Note: the PDK is modified. The flow below ran on ASAP7 with modified .lib files, in which the cells' delays, pin capacitances and power were randomly rescaled. The results are therefore not those of the original ASAP7. The other PDK files (.lef, .gds, wire RC) are unchanged.

File: src/rtl/nn_host_sequencer.sv
// Command-stream bus initiator for the NN accelerator slave port.
// Each command becomes at most one bus cycle and yields exactly one response.
module nn_host_sequencer #(
    parameter int RD_LAT  = 1,
    parameter int TIMEOUT = 65535
) (
    input  logic        clk,
    input  logic        reset,
    input  logic        cmd_valid,
    output logic        cmd_ready,
    input  logic [1:0]  cmd_op,
    input  logic [19:0] cmd_addr,
    input  logic [31:0] cmd_wdata,
    output logic        rsp_valid,
    input  logic        rsp_ready,
    output logic [31:0] rsp_data,
    output logic [1:0]  rsp_status,
    output logic [19:0] bus_addr,
    output logic [31:0] bus_din,
    output logic        bus_RW,
    output logic        bus_sel,
    input  logic [31:0] bus_dout,
    input  logic        bus_pushout,
    input  logic        bus_stop,
    output logic [15:0] done_cnt
);

    localparam int WCW = (TIMEOUT < 2) ? 1 : $clog2(TIMEOUT + 1);

    localparam logic [2:0] S_IDLE    = 3'd0;
    localparam logic [2:0] S_ISSUE   = 3'd1;
    localparam logic [2:0] S_XFER    = 3'd2;
    localparam logic [2:0] S_RSP     = 3'd3;
    localparam logic [2:0] S_WAITING = 3'd4;

    localparam logic [1:0] OP_WR    = 2'd0;
    localparam logic [1:0] OP_RD    = 2'd1;
    localparam logic [1:0] OP_START = 2'd2;
    localparam logic [1:0] OP_WAIT  = 2'd3;

    localparam logic [1:0] ST_OK      = 2'd0;
    localparam logic [1:0] ST_TIMEOUT = 2'd1;
    localparam logic [1:0] ST_BADADDR = 2'd2;

    logic [2:0]     state_q, state_d;
    logic [1:0]     op_q, op_d;
    logic [19:0]    addr_q, addr_d;
    logic [31:0]    wdata_q, wdata_d;
    logic [2:0]     lat_q, lat_d;
    logic [WCW-1:0] wcnt_q, wcnt_d;
    logic           done_seen_q, done_seen_d;
    logic [15:0]    done_cnt_q, done_cnt_d;
    logic           rsp_valid_q, rsp_valid_d;
    logic [31:0]    rsp_data_q, rsp_data_d;
    logic [1:0]     rsp_status_q, rsp_status_d;
    logic [19:0]    bus_addr_q, bus_addr_d;
    logic [31:0]    bus_din_q, bus_din_d;
    logic           bus_rw_q, bus_rw_d;
    logic           bus_sel_q, bus_sel_d;
    logic           cmd_bad;

    assign cmd_ready = (state_q == S_IDLE) && !rsp_valid_q && !reset;
    // Addresses between the registers and config memory map to nothing on the slave.
    assign cmd_bad   = ((cmd_op == OP_WR) || (cmd_op == OP_RD)) &&
                       (cmd_addr >= 20'd3) && (cmd_addr <= 20'h1FFFF);

    always_comb begin
        state_d      = state_q;
        op_d         = op_q;
        addr_d       = addr_q;
        wdata_d      = wdata_q;
        lat_d        = lat_q;
        wcnt_d       = wcnt_q;
        rsp_valid_d  = rsp_valid_q;
        rsp_data_d   = rsp_data_q;
        rsp_status_d = rsp_status_q;
        bus_addr_d   = bus_addr_q;
        bus_din_d    = bus_din_q;
        bus_rw_d     = bus_rw_q;
        bus_sel_d    = bus_sel_q;
        done_seen_d  = done_seen_q | bus_pushout;
        done_cnt_d   = done_cnt_q + 16'(bus_pushout);
        case (state_q)
            S_IDLE: begin
                if (cmd_valid && cmd_ready) begin
                    op_d    = cmd_op;
                    addr_d  = cmd_addr;
                    wdata_d = cmd_wdata;
                    wcnt_d  = '0;
                    if (cmd_bad) begin
                        rsp_valid_d  = 1'b1;
                        rsp_status_d = ST_BADADDR;
                        rsp_data_d   = '0;
                        state_d      = S_RSP;
                    end else if (cmd_op == OP_WAIT) begin
                        if (done_seen_q) begin
                            rsp_valid_d  = 1'b1;
                            rsp_status_d = ST_OK;
                            rsp_data_d   = '0;
                            done_seen_d  = 1'b0;
                            state_d      = S_RSP;
                        end else begin
                            state_d = S_WAITING;
                        end
                    end else begin
                        state_d = S_ISSUE;
                    end
                end
            end
            S_ISSUE: begin
                if (!bus_stop) begin
                    bus_sel_d  = 1'b1;
                    bus_rw_d   = (op_q != OP_RD);
                    bus_addr_d = (op_q == OP_START) ? 20'd2 : addr_q;
                    bus_din_d  = (op_q == OP_START) ? 32'hACE :
                                 (op_q == OP_WR)    ? wdata_q : 32'd0;
                    lat_d      = '0;
                    // A pushout on this same edge belongs to the previous run.
                    if (op_q == OP_START) done_seen_d = 1'b0;
                    state_d    = S_XFER;
                end
            end
            S_XFER: begin
                if ((op_q != OP_RD) || (lat_q == 3'(RD_LAT))) begin
                    bus_sel_d    = 1'b0;
                    bus_rw_d     = 1'b0;
                    bus_addr_d   = '0;
                    bus_din_d    = '0;
                    rsp_valid_d  = 1'b1;
                    rsp_status_d = ST_OK;
                    rsp_data_d   = (op_q == OP_RD) ? bus_dout : 32'd0;
                    state_d      = S_RSP;
                end else begin
                    lat_d = lat_q + 3'd1;
                end
            end
            S_WAITING: begin
                if (bus_pushout || done_seen_q) begin
                    rsp_valid_d  = 1'b1;
                    rsp_status_d = ST_OK;
                    rsp_data_d   = '0;
                    done_seen_d  = 1'b0;
                    state_d      = S_RSP;
                end else begin
                    wcnt_d = wcnt_q + WCW'(1);
                    if (wcnt_q == WCW'(TIMEOUT - 1)) begin
                        rsp_valid_d  = 1'b1;
                        rsp_status_d = ST_TIMEOUT;
                        rsp_data_d   = '0;
                        state_d      = S_RSP;
                    end
                end
            end
            S_RSP: begin
                if (rsp_ready) begin
                    rsp_valid_d = 1'b0;
                    state_d     = S_IDLE;
                end
            end
            default: state_d = S_IDLE;
        endcase
    end

    always_ff @(posedge clk or posedge reset) begin
        if (reset) begin
            state_q      <= S_IDLE;
            op_q         <= '0;
            addr_q       <= '0;
            wdata_q      <= '0;
            lat_q        <= '0;
            wcnt_q       <= '0;
            done_seen_q  <= 1'b0;
            done_cnt_q   <= '0;
            rsp_valid_q  <= 1'b0;
            rsp_data_q   <= '0;
            rsp_status_q <= '0;
            bus_addr_q   <= '0;
            bus_din_q    <= '0;
            bus_rw_q     <= 1'b0;
            bus_sel_q    <= 1'b0;
        end else begin
            state_q      <= state_d;
            op_q         <= op_d;
            addr_q       <= addr_d;
            wdata_q      <= wdata_d;
            lat_q        <= lat_d;
            wcnt_q       <= wcnt_d;
            done_seen_q  <= done_seen_d;
            done_cnt_q   <= done_cnt_d;
            rsp_valid_q  <= rsp_valid_d;
            rsp_data_q   <= rsp_data_d;
            rsp_status_q <= rsp_status_d;
            bus_addr_q   <= bus_addr_d;
            bus_din_q    <= bus_din_d;
            bus_rw_q     <= bus_rw_d;
            bus_sel_q    <= bus_sel_d;
        end
    end

    assign rsp_valid  = rsp_valid_q;
    assign rsp_data   = rsp_data_q;
    assign rsp_status = rsp_status_q;
    assign bus_addr   = bus_addr_q;
    assign bus_din    = bus_din_q;
    assign bus_RW     = bus_rw_q;
    assign bus_sel    = bus_sel_q;
    assign done_cnt   = done_cnt_q;

endmodule

File: config.mk
export PLATFORM = asap7
export DESIGN_NAME = nn_host_sequencer
export DESIGN_NICKNAME = d
export VERILOG_FILES = /design/src/rtl/nn_host_sequencer.sv
export SDC_FILE = /design/constraint.sdc
export NUM_CORES = 1
export LEC_CHECK = 0
export BC_NLDM_LIB_FILES = /design/modified/asap7sc7p5t_AO_RVT_FF_nldm_211120.lib /design/modified/asap7sc7p5t_INVBUF_RVT_FF_nldm_220122.lib /design/modified/asap7sc7p5t_OA_RVT_FF_nldm_211120.lib /design/modified/asap7sc7p5t_SIMPLE_RVT_FF_nldm_211120.lib /design/modified/asap7sc7p5t_SEQ_RVT_FF_nldm_220123.lib
export BUFFER_PORTS_ARGS = -buffer_cell BUFx2_ASAP7_75t_R
export CORE_ASPECT_RATIO = 1.1
export CORE_UTILIZATION = 40
export CORNER = BC
export DETAILED_ROUTE_END_ITERATION = 10
export SYNTH_ARGS = -nofsm -noshare
export SYNTH_HDL_FRONTEND = slang
export SYNTH_SLANG_ARGS = --single-unit
File: constraint.sdc
# times in ps, capacitances in fF
create_clock -name clk -period 1300 [get_ports clk]
set_clock_uncertainty 5 [all_clocks]
set_input_delay 260 -clock clk [delete_from_list [all_inputs] [get_ports clk]]
set_output_delay 260 -clock clk [all_outputs]
set_load 3 [all_outputs]
File: asap7_excerpts/config.mk
# From asap7/config.mk (excerpt)
# A value set with ?= is a default, which the design's own settings replace.
export DONT_USE_CELLS          = *x1p*_ASAP7* *xp*_ASAP7*
export DONT_USE_CELLS          += SDF* ICG*
export MIN_ROUTING_LAYER       ?= M2
export MIN_CLK_ROUTING_LAYER   ?= M4
export MAX_ROUTING_LAYER       ?= M7
File: asap7_excerpts/tech.lef
# From asap7/lef/asap7_tech_1x_201209.lef (excerpt)
LAYER M1
  TYPE ROUTING ;
  DIRECTION VERTICAL ;
  PITCH 0.036 ;
  WIDTH 0.018 ;
END M1
LAYER M2
  TYPE ROUTING ;
  DIRECTION HORIZONTAL ;
  WIDTH 0.018 ;
  PITCH 0.045 0.036 ;
END M2
LAYER M3
  TYPE ROUTING ;
  DIRECTION VERTICAL ;
  PITCH 0.036 ;
  WIDTH 0.018 ;
END M3
LAYER M4
  TYPE ROUTING ;
  DIRECTION HORIZONTAL ;
  PITCH 0.048 ;
  WIDTH 0.024 ;
END M4
LAYER M5
  TYPE ROUTING ;
  DIRECTION VERTICAL ;
  PITCH 0.048 ;
  WIDTH 0.024 ;
END M5
LAYER M6
  TYPE ROUTING ;
  DIRECTION HORIZONTAL ;
  PITCH 0.064 ;
  WIDTH 0.032 ;
END M6
LAYER M7
  TYPE ROUTING ;
  DIRECTION VERTICAL ;
  PITCH 0.064 ;
  WIDTH 0.032 ;
  TYPE ROUTING ;
  DIRECTION VERTICAL ;
END M7
# From asap7/lef/asap7sc7p5t_28_R_1x_220121a.lef (excerpt)
SITE asap7sc7p5t
  CLASS CORE ;
  SIZE 0.054 BY 0.270 ;
END asap7sc7p5t
File: asap7_excerpts/setRC.tcl
# From asap7/setRC.tcl (excerpt)
# Resistance in kohm and capacitance in fF, per um of wire. Final timing uses extracted values instead.
set_layer_rc -layer M2 -resistance 4.62311E-02 -capacitance 1.84542E-01
set_layer_rc -layer M3 -resistance 3.63251E-02 -capacitance 1.53955E-01
set_layer_rc -layer M4 -resistance 2.03083E-02 -capacitance 1.89434E-01
set_layer_rc -layer M5 -resistance 1.93005E-02 -capacitance 1.71593E-01
set_layer_rc -layer M6 -resistance 1.18619E-02 -capacitance 1.76146E-01
set_layer_rc -layer M7 -resistance 1.25311E-02 -capacitance 1.47030E-01
set_wire_rc -signal -resistance 3.23151E-02 -capacitance 1.73323E-01
set_wire_rc -clock -resistance 5.13971E-02 -capacitance 1.44549E-01
File: asap7_excerpts/modified/cells.lib
/* Modified .lib (not the original ASAP7 values) */
/* An excerpt, not the whole library; the values are the modified ones that the flow read. Cells:
   for some kinds of gate, the type with the most instances after synthesis. Some cells of the worst
   setup path after synthesis are included. Some of that path's arcs have their delay table, with
   only the index points near the path's slews and loads. Further tables are examples, with their
   first few index points only. All files have the units and conditions of the first. Everything
   else is left out. */
/* /design/modified/asap7sc7p5t_AO_RVT_FF_nldm_211120.lib (modified) */
library (asap7sc7p5t_AO_RVT_FF_nldm_211120) {
  delay_model : table_lookup;
  capacitive_load_unit (1,ff);
  leakage_power_unit : "1pW";
  time_unit : "1ps";
  voltage_unit : "1V";
  nom_voltage : 0.77;
  lu_table_template (delay_template_7x7_x1) {
    variable_1 : input_net_transition;
    variable_2 : total_output_net_capacitance;
  }
  cell (AOI21x1_ASAP7_75t_R) {
    area : 0.11664;
    leakage_power () {
      value : 193.902;
    }
    pin (Y) {
      direction : output;
      function : "(!A1 * !B) + (!A2 * !B)";
      timing () {
        related_pin : "A1";
        timing_sense : negative_unate;
        timing_type : combinational;
        cell_rise (delay_template_7x7_x1) {
          index_1 ("5, 10, 20");
          index_2 ("0.36, 0.72");
          values ( \
            "6.86336, 8.05503", \
            "7.9446, 9.26937", \
            "9.42392, 10.9493" \
          );
        }
      }
    }
    pin (A1) {
      direction : input;
      capacitance : 1.1654;
    }
    pin (A2) {
      direction : input;
      capacitance : 1.02438;
    }
    pin (B) {
      direction : input;
      capacitance : 1.16712;
    }
  }
}
/* /design/modified/asap7sc7p5t_INVBUF_RVT_FF_nldm_220122.lib (modified) */
library (asap7sc7p5t_INVBUF_RVT_FF_nldm_211120) {
  lu_table_template (delay_template_7x7_x1) {
    variable_1 : input_net_transition;
    variable_2 : total_output_net_capacitance;
  }
  cell (BUFx2_ASAP7_75t_R) {
    area : 0.0729;
    leakage_power () {
      value : 237.452;
    }
    pin (Y) {
      direction : output;
      function : "A";
      timing () {
        related_pin : "A";
        timing_sense : positive_unate;
        timing_type : combinational;
        cell_rise (delay_template_7x7_x1) {
          index_1 ("5, 10");
          index_2 ("1.44, 2.88, 5.76");
          values ( \
            "15.1429, 17.872, 22.7113", \
            "16.9625, 19.6846, 24.5269" \
          );
        }
      }
    }
    pin (A) {
      direction : input;
      capacitance : 0.796318;
    }
  }
  cell (INVx1_ASAP7_75t_R) {
    area : 0.04374;
    leakage_power () {
      value : 53.4906;
    }
    pin (Y) {
      direction : output;
      function : "!A";
      timing () {
        related_pin : "A";
        timing_sense : negative_unate;
        timing_type : combinational;
        cell_rise (delay_template_7x7_x1) {
          index_1 ("5, 10, 20");
          index_2 ("23.04, 46.08");
          values ( \
            "102.734, 199.732", \
            "105.264, 202.404", \
            "110.693, 207.782" \
          );
        }
      }
    }
    pin (A) {
      direction : input;
      capacitance : 0.752088;
    }
  }
}
/* /design/modified/asap7sc7p5t_OA_RVT_FF_nldm_211120.lib (modified) */
library (asap7sc7p5t_OA_RVT_FF_nldm_211120) {
  lu_table_template (delay_template_7x7_x1) {
    variable_1 : input_net_transition;
    variable_2 : total_output_net_capacitance;
  }
  power_lut_template (power_template_7x7_x1) {
    variable_1 : input_transition_time;
    variable_2 : total_output_net_capacitance;
  }
  cell (OA21x2_ASAP7_75t_R) {
    area : 0.10206;
    leakage_power () {
      value : 256.913;
    }
    pin (Y) {
      direction : output;
      function : "(A1 * B) + (A2 * B)";
      timing () {
        related_pin : "A1";
        timing_sense : positive_unate;
        timing_type : combinational;
        cell_rise (delay_template_7x7_x1) {
          index_1 ("5, 10, 20");
          index_2 ("1.44, 2.88");
          values ( \
            "18.4627, 21.45", \
            "20.1879, 23.1758", \
            "23.4955, 26.4526" \
          );
        }
      }
      internal_power () {
        related_pin : "B";
        when : "(!A1 * A2)";
        rise_power (power_template_7x7_x1) {
          index_1 ("5, 10");
          index_2 ("1.44, 2.88, 5.76");
          values ( \
            "0.223311, 0.233645, 0.245161", \
            "0.217243, 0.226891, 0.23902" \
          );
        }
      }
    }
    pin (A1) {
      direction : input;
      capacitance : 0.810048;
    }
    pin (A2) {
      direction : input;
      capacitance : 0.849522;
    }
    pin (B) {
      direction : input;
      capacitance : 0.833581;
    }
  }
}
/* /design/modified/asap7sc7p5t_SIMPLE_RVT_FF_nldm_211120.lib (modified) */
library (asap7sc7p5t_SIMPLE_RVT_FF_nldm_250407) {
  lu_table_template (delay_template_7x7) {
    variable_1 : input_net_transition;
    variable_2 : total_output_net_capacitance;
  }
  power_lut_template (power_template_7x7) {
    variable_1 : input_transition_time;
    variable_2 : total_output_net_capacitance;
  }
  cell (AND3x1_ASAP7_75t_R) {
    area : 0.08748;
    pin (Y) {
      direction : output;
      function : "(A * B * C)";
      timing () {
        related_pin : "B";
        timing_sense : positive_unate;
        timing_type : combinational;
        cell_rise (delay_template_7x7) {
          index_1 ("160, 320");
          index_2 ("1.44, 2.88, 5.76");
          values ( \
            "30.5232, 34.7406, 41.9815", \
            "37.5135, 42.0515, 49.5667" \
          );
        }
      }
    }
    pin (A) {
      direction : input;
      capacitance : 0.712121;
    }
    pin (B) {
      direction : input;
      capacitance : 0.667567;
    }
    pin (C) {
      direction : input;
      capacitance : 0.703505;
    }
  }
  cell (AND4x1_ASAP7_75t_R) {
    area : 0.10206;
    cell_leakage_power : 85.1886;
    leakage_power () {
      value : 85.1886;
    }
    pin (Y) {
      direction : output;
      function : "(A * B * C * D)";
    }
    pin (A) {
      direction : input;
      capacitance : 0.716773;
    }
    pin (B) {
      direction : input;
      capacitance : 0.669106;
    }
    pin (C) {
      direction : input;
      capacitance : 0.667201;
    }
    pin (D) {
      direction : input;
      capacitance : 0.686761;
    }
  }
  cell (NAND2x1_ASAP7_75t_R) {
    area : 0.08748;
    cell_leakage_power : 167.952;
    leakage_power () {
      value : 167.952;
    }
    pin (Y) {
      direction : output;
      function : "(!A) + (!B)";
      timing () {
        related_pin : "A";
        timing_sense : negative_unate;
        timing_type : combinational;
        cell_rise (delay_template_7x7) {
          index_1 ("5, 10");
          index_2 ("0.72, 1.44");
          values ( \
            "6.82435, 8.58634", \
            "8.2667, 10.0392" \
          );
        }
      }
      internal_power () {
        related_pin : "B";
        rise_power (power_template_7x7) {
          index_1 ("5, 10");
          index_2 ("0.72, 1.44, 2.88");
          values ( \
            "0.230503, 0.252014, 0.271697", \
            "0.210232, 0.228896, 0.250604" \
          );
        }
      }
    }
    pin (A) {
      direction : input;
      capacitance : 1.44583;
    }
    pin (B) {
      direction : input;
      capacitance : 1.44794;
    }
  }
  cell (NOR2x1_ASAP7_75t_R) {
    area : 0.08748;
    cell_leakage_power : 103.673;
    leakage_power () {
      value : 103.673;
    }
    pin (Y) {
      direction : output;
      function : "(!A * !B)";
      timing () {
        related_pin : "A";
        timing_sense : negative_unate;
        timing_type : combinational;
        cell_rise (delay_template_7x7) {
          index_1 ("5, 10, 20");
          index_2 ("0.72, 1.44, 2.88");
          values ( \
            "10.0907, 12.9001, 18.395", \
            "11.9032, 14.8023, 20.3247", \
            "14.2383, 17.6948, 23.8311" \
          );
        }
      }
    }
    pin (A) {
      direction : input;
      capacitance : 1.43806;
    }
    pin (B) {
      direction : input;
      capacitance : 1.45753;
    }
  }
  cell (OR4x1_ASAP7_75t_R) {
    area : 0.10206;
    cell_leakage_power : 112.679;
    leakage_power () {
      value : 112.679;
    }
    pin (Y) {
      direction : output;
      function : "(A) + (B) + (C) + (D)";
      timing () {
        related_pin : "A";
        timing_sense : positive_unate;
        timing_type : combinational;
        cell_rise (delay_template_7x7) {
          index_1 ("5, 10, 20");
          index_2 ("0.72, 1.44");
          values ( \
            "9.36426, 11.2977", \
            "10.7023, 12.638", \
            "12.5466, 14.521" \
          );
        }
      }
    }
    pin (A) {
      direction : input;
      capacitance : 0.643791;
    }
    pin (B) {
      direction : input;
      capacitance : 0.601372;
    }
    pin (C) {
      direction : input;
      capacitance : 0.600087;
    }
    pin (D) {
      direction : input;
      capacitance : 0.617834;
    }
  }
  cell (TIEHIx1_ASAP7_75t_R) {
    area : 0.04374;
    cell_leakage_power : 1.18484;
    leakage_power () {
      value : 1.18484;
    }
    pin (H) {
      direction : output;
      function : "1";
    }
  }
  cell (XNOR2x2_ASAP7_75t_R) {
    area : 0.16038;
    cell_leakage_power : 234.635;
    leakage_power () {
      value : 234.635;
    }
    pin (Y) {
      direction : output;
      function : "(A * B) + (!A * !B)";
      timing () {
        related_pin : "A";
        timing_sense : non_unate;
        timing_type : combinational;
        cell_rise (delay_template_7x7) {
          index_1 ("5, 10, 20");
          index_2 ("1.44, 2.88");
          values ( \
            "26.9559, 29.9035", \
            "28.4579, 31.4125", \
            "31.0868, 34.0376" \
          );
        }
      }
    }
    pin (A) {
      direction : input;
      capacitance : 1.23375;
    }
    pin (B) {
      direction : input;
      capacitance : 1.15635;
    }
  }
}
/* /design/modified/asap7sc7p5t_SEQ_RVT_FF_nldm_220123.lib (modified) */
library (asap7sc7p5t_SEQ_RVT_FF_nldm_220123) {
  lu_table_template (delay_template_7x7) {
    variable_1 : input_net_transition;
    variable_2 : total_output_net_capacitance;
  }
  power_lut_template (passive_power_template_7x1) {
    variable_1 : input_transition_time;
  }
  cell (DFFASRHQNx1_ASAP7_75t_R) {
    area : 0.37908;
    leakage_power () {
      value : 510.998;
    }
    pin (QN) {
      direction : output;
      function : "IQN";
      timing () {
        related_pin : "CLK";
        timing_sense : non_unate;
        timing_type : rising_edge;
        cell_rise (delay_template_7x7) {
          index_1 ("5, 10, 20");
          index_2 ("0.72, 1.44");
          values ( \
            "41.3772, 45.3329", \
            "43.0741, 47.0411", \
            "46.1068, 50.0743" \
          );
        }
      }
    }
    pin (CLK) {
      direction : input;
      capacitance : 0.613845;
      internal_power () {
        when : "(!D * !RESETN * !SETN * !QN)";
        rise_power (passive_power_template_7x1) {
          index_1 ("5, 10");
          values ( \
            "0.38802, 0.382406" \
          );
        }
      }
    }
    pin (D) {
      direction : input;
      capacitance : 0.760583;
    }
    pin (RESETN) {
      direction : input;
      capacitance : 0.979549;
    }
    pin (SETN) {
      direction : input;
      capacitance : 1.42064;
    }
    ff (IQN,IQNN) {
      clear : "!SETN";
      clocked_on : "CLK";
      next_state : "!D";
      preset : "!RESETN";
    }
  }
}
Results with the modified .lib:
# [The excerpt's cells in the synthesized netlist]
[synth_cell_usage] cell_type="DFFASRHQNx1" count=182 area_um2=68.993
[synth_cell_usage] cell_type="INVx1" count=124 area_um2=5.424
[synth_cell_usage] cell_type="NAND2x1" count=92 area_um2=8.048
[synth_cell_usage] cell_type="OA21x2" count=64 area_um2=6.532
[synth_cell_usage] cell_type="AND4x1" count=37 area_um2=3.776
[synth_cell_usage] cell_type="AOI21x1" count=35 area_um2=4.082
[synth_cell_usage] cell_type="BUFx2" count=32 area_um2=2.333
[synth_cell_usage] cell_type="OR4x1" count=18 area_um2=1.837
[synth_cell_usage] cell_type="XNOR2x2" count=16 area_um2=2.566
[synth_cell_usage] cell_type="AND3x1" count=12 area_um2=1.050
[synth_cell_usage] cell_type="NOR2x1" count=6 area_um2=0.525
[synth_cell_usage] cell_type="TIEHIx1" count=1 area_um2=0.044
[synth_cell_usage] cell_type="other types (21)" count=175 area_um2=21.243
[synth_cell_usage] cell_type="total" count=794 area_um2=126.452

# [Worst setup path after synthesis, arc by arc]
# OpenSTA, ideal clock, no wires.
[synth_launch] path_kind="input to output" port_arrival_ps=260.0
[synth_arcs] cell_type="INVx1" arc="A->Y" edge_in_out="fall->rise" input_transition_ps=0.0 fanout=184 load_cap_fF=180.03 cell_delay_ps=760.2
[synth_arcs] cell_type="AND3x1" arc="B->Y" edge_in_out="rise->rise" input_transition_ps=1714.1 fanout=1 load_cap_fF=3.00 cell_delay_ps=106.2
[synth_capture] arrival_time_ps=1126.3 required_time_ps=1035.0 path_slack_ps=-91.3

Results with the modified .lib:
==> run summary <==
Worst-Margin Slew: 311 ps
Placement Setup Slack: 668 ps
Die height: 20.6 um
Hold Path Sink: bus_addr[12]
GP Congestion: 0.554
Area contributors post-synth: DFFASRHQNx1 55%, NAND2x1 6.4%, OAI22x1 5.2%
DRT antenna net count: 0
HP Start: addr_q[12]
Via count: 8493
Post-route cell area: 154 sq um
First-pass GRT wire length: 4.12 mm
Final hold vios: 0
Flop2flop setup slack: 828 ps
# clock sinks: 182
Multi-input gate area: 47.4 sq um
CP Class: in -> out
Final wirelength: 2.57 mm
LEAKAGE: 214 nW
Area leader, netlist: DFFASRHQNx1
RSZ-0062 raised after global routing: no
Storage element area: 69.0 sq um
CTS root buffer: BUFx4
Worst setup SP type: input port
Reg-to-reg endpoint: bus_addr[6]
Max-Slew Margin vs Limit: 2.74%
M2 WL: 1.09 mm
Distinct cells, synth: 33
Mapped Cells: 794
Post-DP HPWL: 1.78 mm
CP Capture Type: output port
Maximum vdd ir drop: 1.21 mV
# diodes: 0
DRC viols: 0
Setup TNS: 0 ps
Die span in x: 19.0 um
Core ar.: 310 sq um
Vias in the first global route: 7848
CP arrival: 358 ps
Row Count: 68
I/O Buffers: 197
Mapped cell area: 126 sq um
1st-iter DRT viols: 201
Final net count: 1238
Clock Latency Late Sink: 88 ps
Vias/cell: 6.57
Maxcap violations: 0
Placed inst area: 149 sq um
Area growth from synthesis to layout: 21.8%
Final setup fails: 0
I/O pin count: 198
Starting Density: 40.7%
Fmax: 1610 MHz
# Post-CTS Setup Buffers: 0
Fill cells: 1682
Wire length on M4: 231 um
Max clock buf depth: 2
CTS buffer count: 17
Mean area per synthesized cell: 0.159 sq um
CTS tree: done
Fin Hold WS: 38.9 ps
Run status: finished, final reports clean
Seq/Total Area, Yosys: 54.6%
Tot GR Track Use: 8.09%
Final Critical Period: 623 ps
Post-CTS Hold Fix Bufs: 0
Synthesis Warnings: 1
Register bit total from synthesis: 182
Routed M3 length: 1.16 mm
Largest net degree at the start of global routing: 97
Overflow after GRT: 0
Part of the cycle the worst path needs: 47.9%
Clock transition at path regs: 21 ps
H-Tree Depth: 4
Post-cts gate resize count: 0
Worst flop-to-flop path startpoint: state_q[2]
Worst min-delay path class: reg -> reg
Worst Path Max Fanout: 39
Fin. max-slew vios: 0
Avg WL per Cell: 1.99 um
Share of the synthesized area in the top cell type: 54.6%
Drt first pass iters: 4
Critical Path RT: 1035 ps
Final Worst Setup Slack: 677 ps
Die Area: 391 sq um
Post-layout util: 49.6%
Layout cell share with drive strength beyond 1: 30.3%
Reg2Reg Depth: 6
PD cells: 3250 nW/um^2
Cells on Worst Hold Path: 1
-- per-layer routing --
| metal | up-vias | global-route usage [%] | part of all wire [%] |
|---|---|---|---|
| M1 | 3165 | - | - |
| M5 | 2 | 2.67 | 3.8 |
| M4 | 101 | 2.74 | 9.0 |
| M3 | 435 | 14.6 | 45 |
| M7 | - | 0 | 0 |
| M2 | 4790 | 20.2 | 42 |
| M6 | 0 | 0 | 0 |
-- layout by cell type, fill, tap and decap left out, types with 4 or more instances in the layout --
cell / netlist / routed
BUFx2: 32 / 197
DFFASRHQNx1: 182 / 182
TIEHIx1: 1 / 182
INVx1: 124 / 124
NAND2x1: 92 / 92
OA21x2: 64 / 64
OAI22x1: 45 / 45
AND4x1: 37 / 37
AOI21x1: 35 / 35
AO21x1: 23 / 23
OAI21x1: 22 / 22
BUFx10: 0 / 18
OR4x1: 18 / 17
AND2x2: 16 / 16
XNOR2x2: 16 / 16
OR3x1: 15 / 15
AND3x1: 12 / 12
OR5x1: 8 / 8
NOR2x1: 6 / 6
XOR2x2: 5 / 5
INVx4: 0 / 5
OR2x2: 4 / 4
OA211x2: 4 / 4
BUFx3: 8 / 4
-- worst max-delay path: stages --
cell	delay [ps]
BUFx2	20
INVx6	31
AND3x1	24
BUFx2	20
-- layout make-up --
class                           count  share of cell area (%)
Multi-Input combinational cell    435                    30.8
Clock buffer                       21                    2.85
Inverter                          125                    3.61
Sequential cell                   182                    44.8
Tap cell                          136                    2.57
Timing Repair Buffer              203                    9.74
Clock inverter                      9                   0.511
Tie cell                          182                    5.17
-- state kept, by name, summed over array words and instances, names as in the netlist, 3 cells and up --
register and flops:
bus_addr 20, lat_q 3, addr_q 20, rsp_data 32, state_q 3, done_cnt 16
bus_din 32, wdata_q 32, wcnt_q 16
-- Yosys cell counts (all sizes together) --
library cell and instances:
AND2 16, AND3 12, AND4 37, AND5 2, AO21 23, AO221 1, AO31 1, AOI21 35
AOI211 3, AOI22 1, BUF 51, DFFASRHQN 182, INV 125, NAND2 92, NAND3 2, NOR2 6
OA21 64, OA211 4, OA221 1, OA31 2, OAI21 22, OAI22 45, OR2 4, OR3 15
OR4 18, OR5 8, TIEHI 1, XNOR2 16, XOR2 5
-- worst max-delay path by stage --
stage / depth (start not counted) / endpoint / startpoint / slack, ps
global route: 4 / cmd_ready / reset / 671
floorplan: 2 / cmd_ready / reset / 324
global placement: 4 / cmd_ready / reset / 668
finish: 4 / cmd_ready / reset / 677
detailed placement: 4 / cmd_ready / reset / 668
CTS: 4 / cmd_ready / reset / 668
-- stage by stage --
step | std cells | total power, mW
floorplan | 975 | 0.290
global placement | 1263 | 0.307
detailed placement | 1263 | 0.307
CTS | 1293 | 0.504
global route | 1293 | 0.513
finish | 1293 | 0.501
-- logic make-up after synthesis --
group / after synthesis / synth area share, %
buffers and inverters: 176 / 7.96
other: 1 / 0.0346
XOR/XNOR: 21 / 2.66
flip-flops: 182 / 54.6
AO/OA/AOI/OAI: 202 / 18.9
AND/OR/NAND/NOR: 212 / 15.9
-- report_power, final --
group	leakage [nW]	internal, mW	total [mW]	switching (mW)
Clock	12.4	0.103	0.199	0.0964
Combinational	140	0.0287	0.0650	0.0362
Sequential	61.5	0.223	0.236	0.0138
Total	214	0.354	0.501	0.146
(Power assumes the default switching activity.)
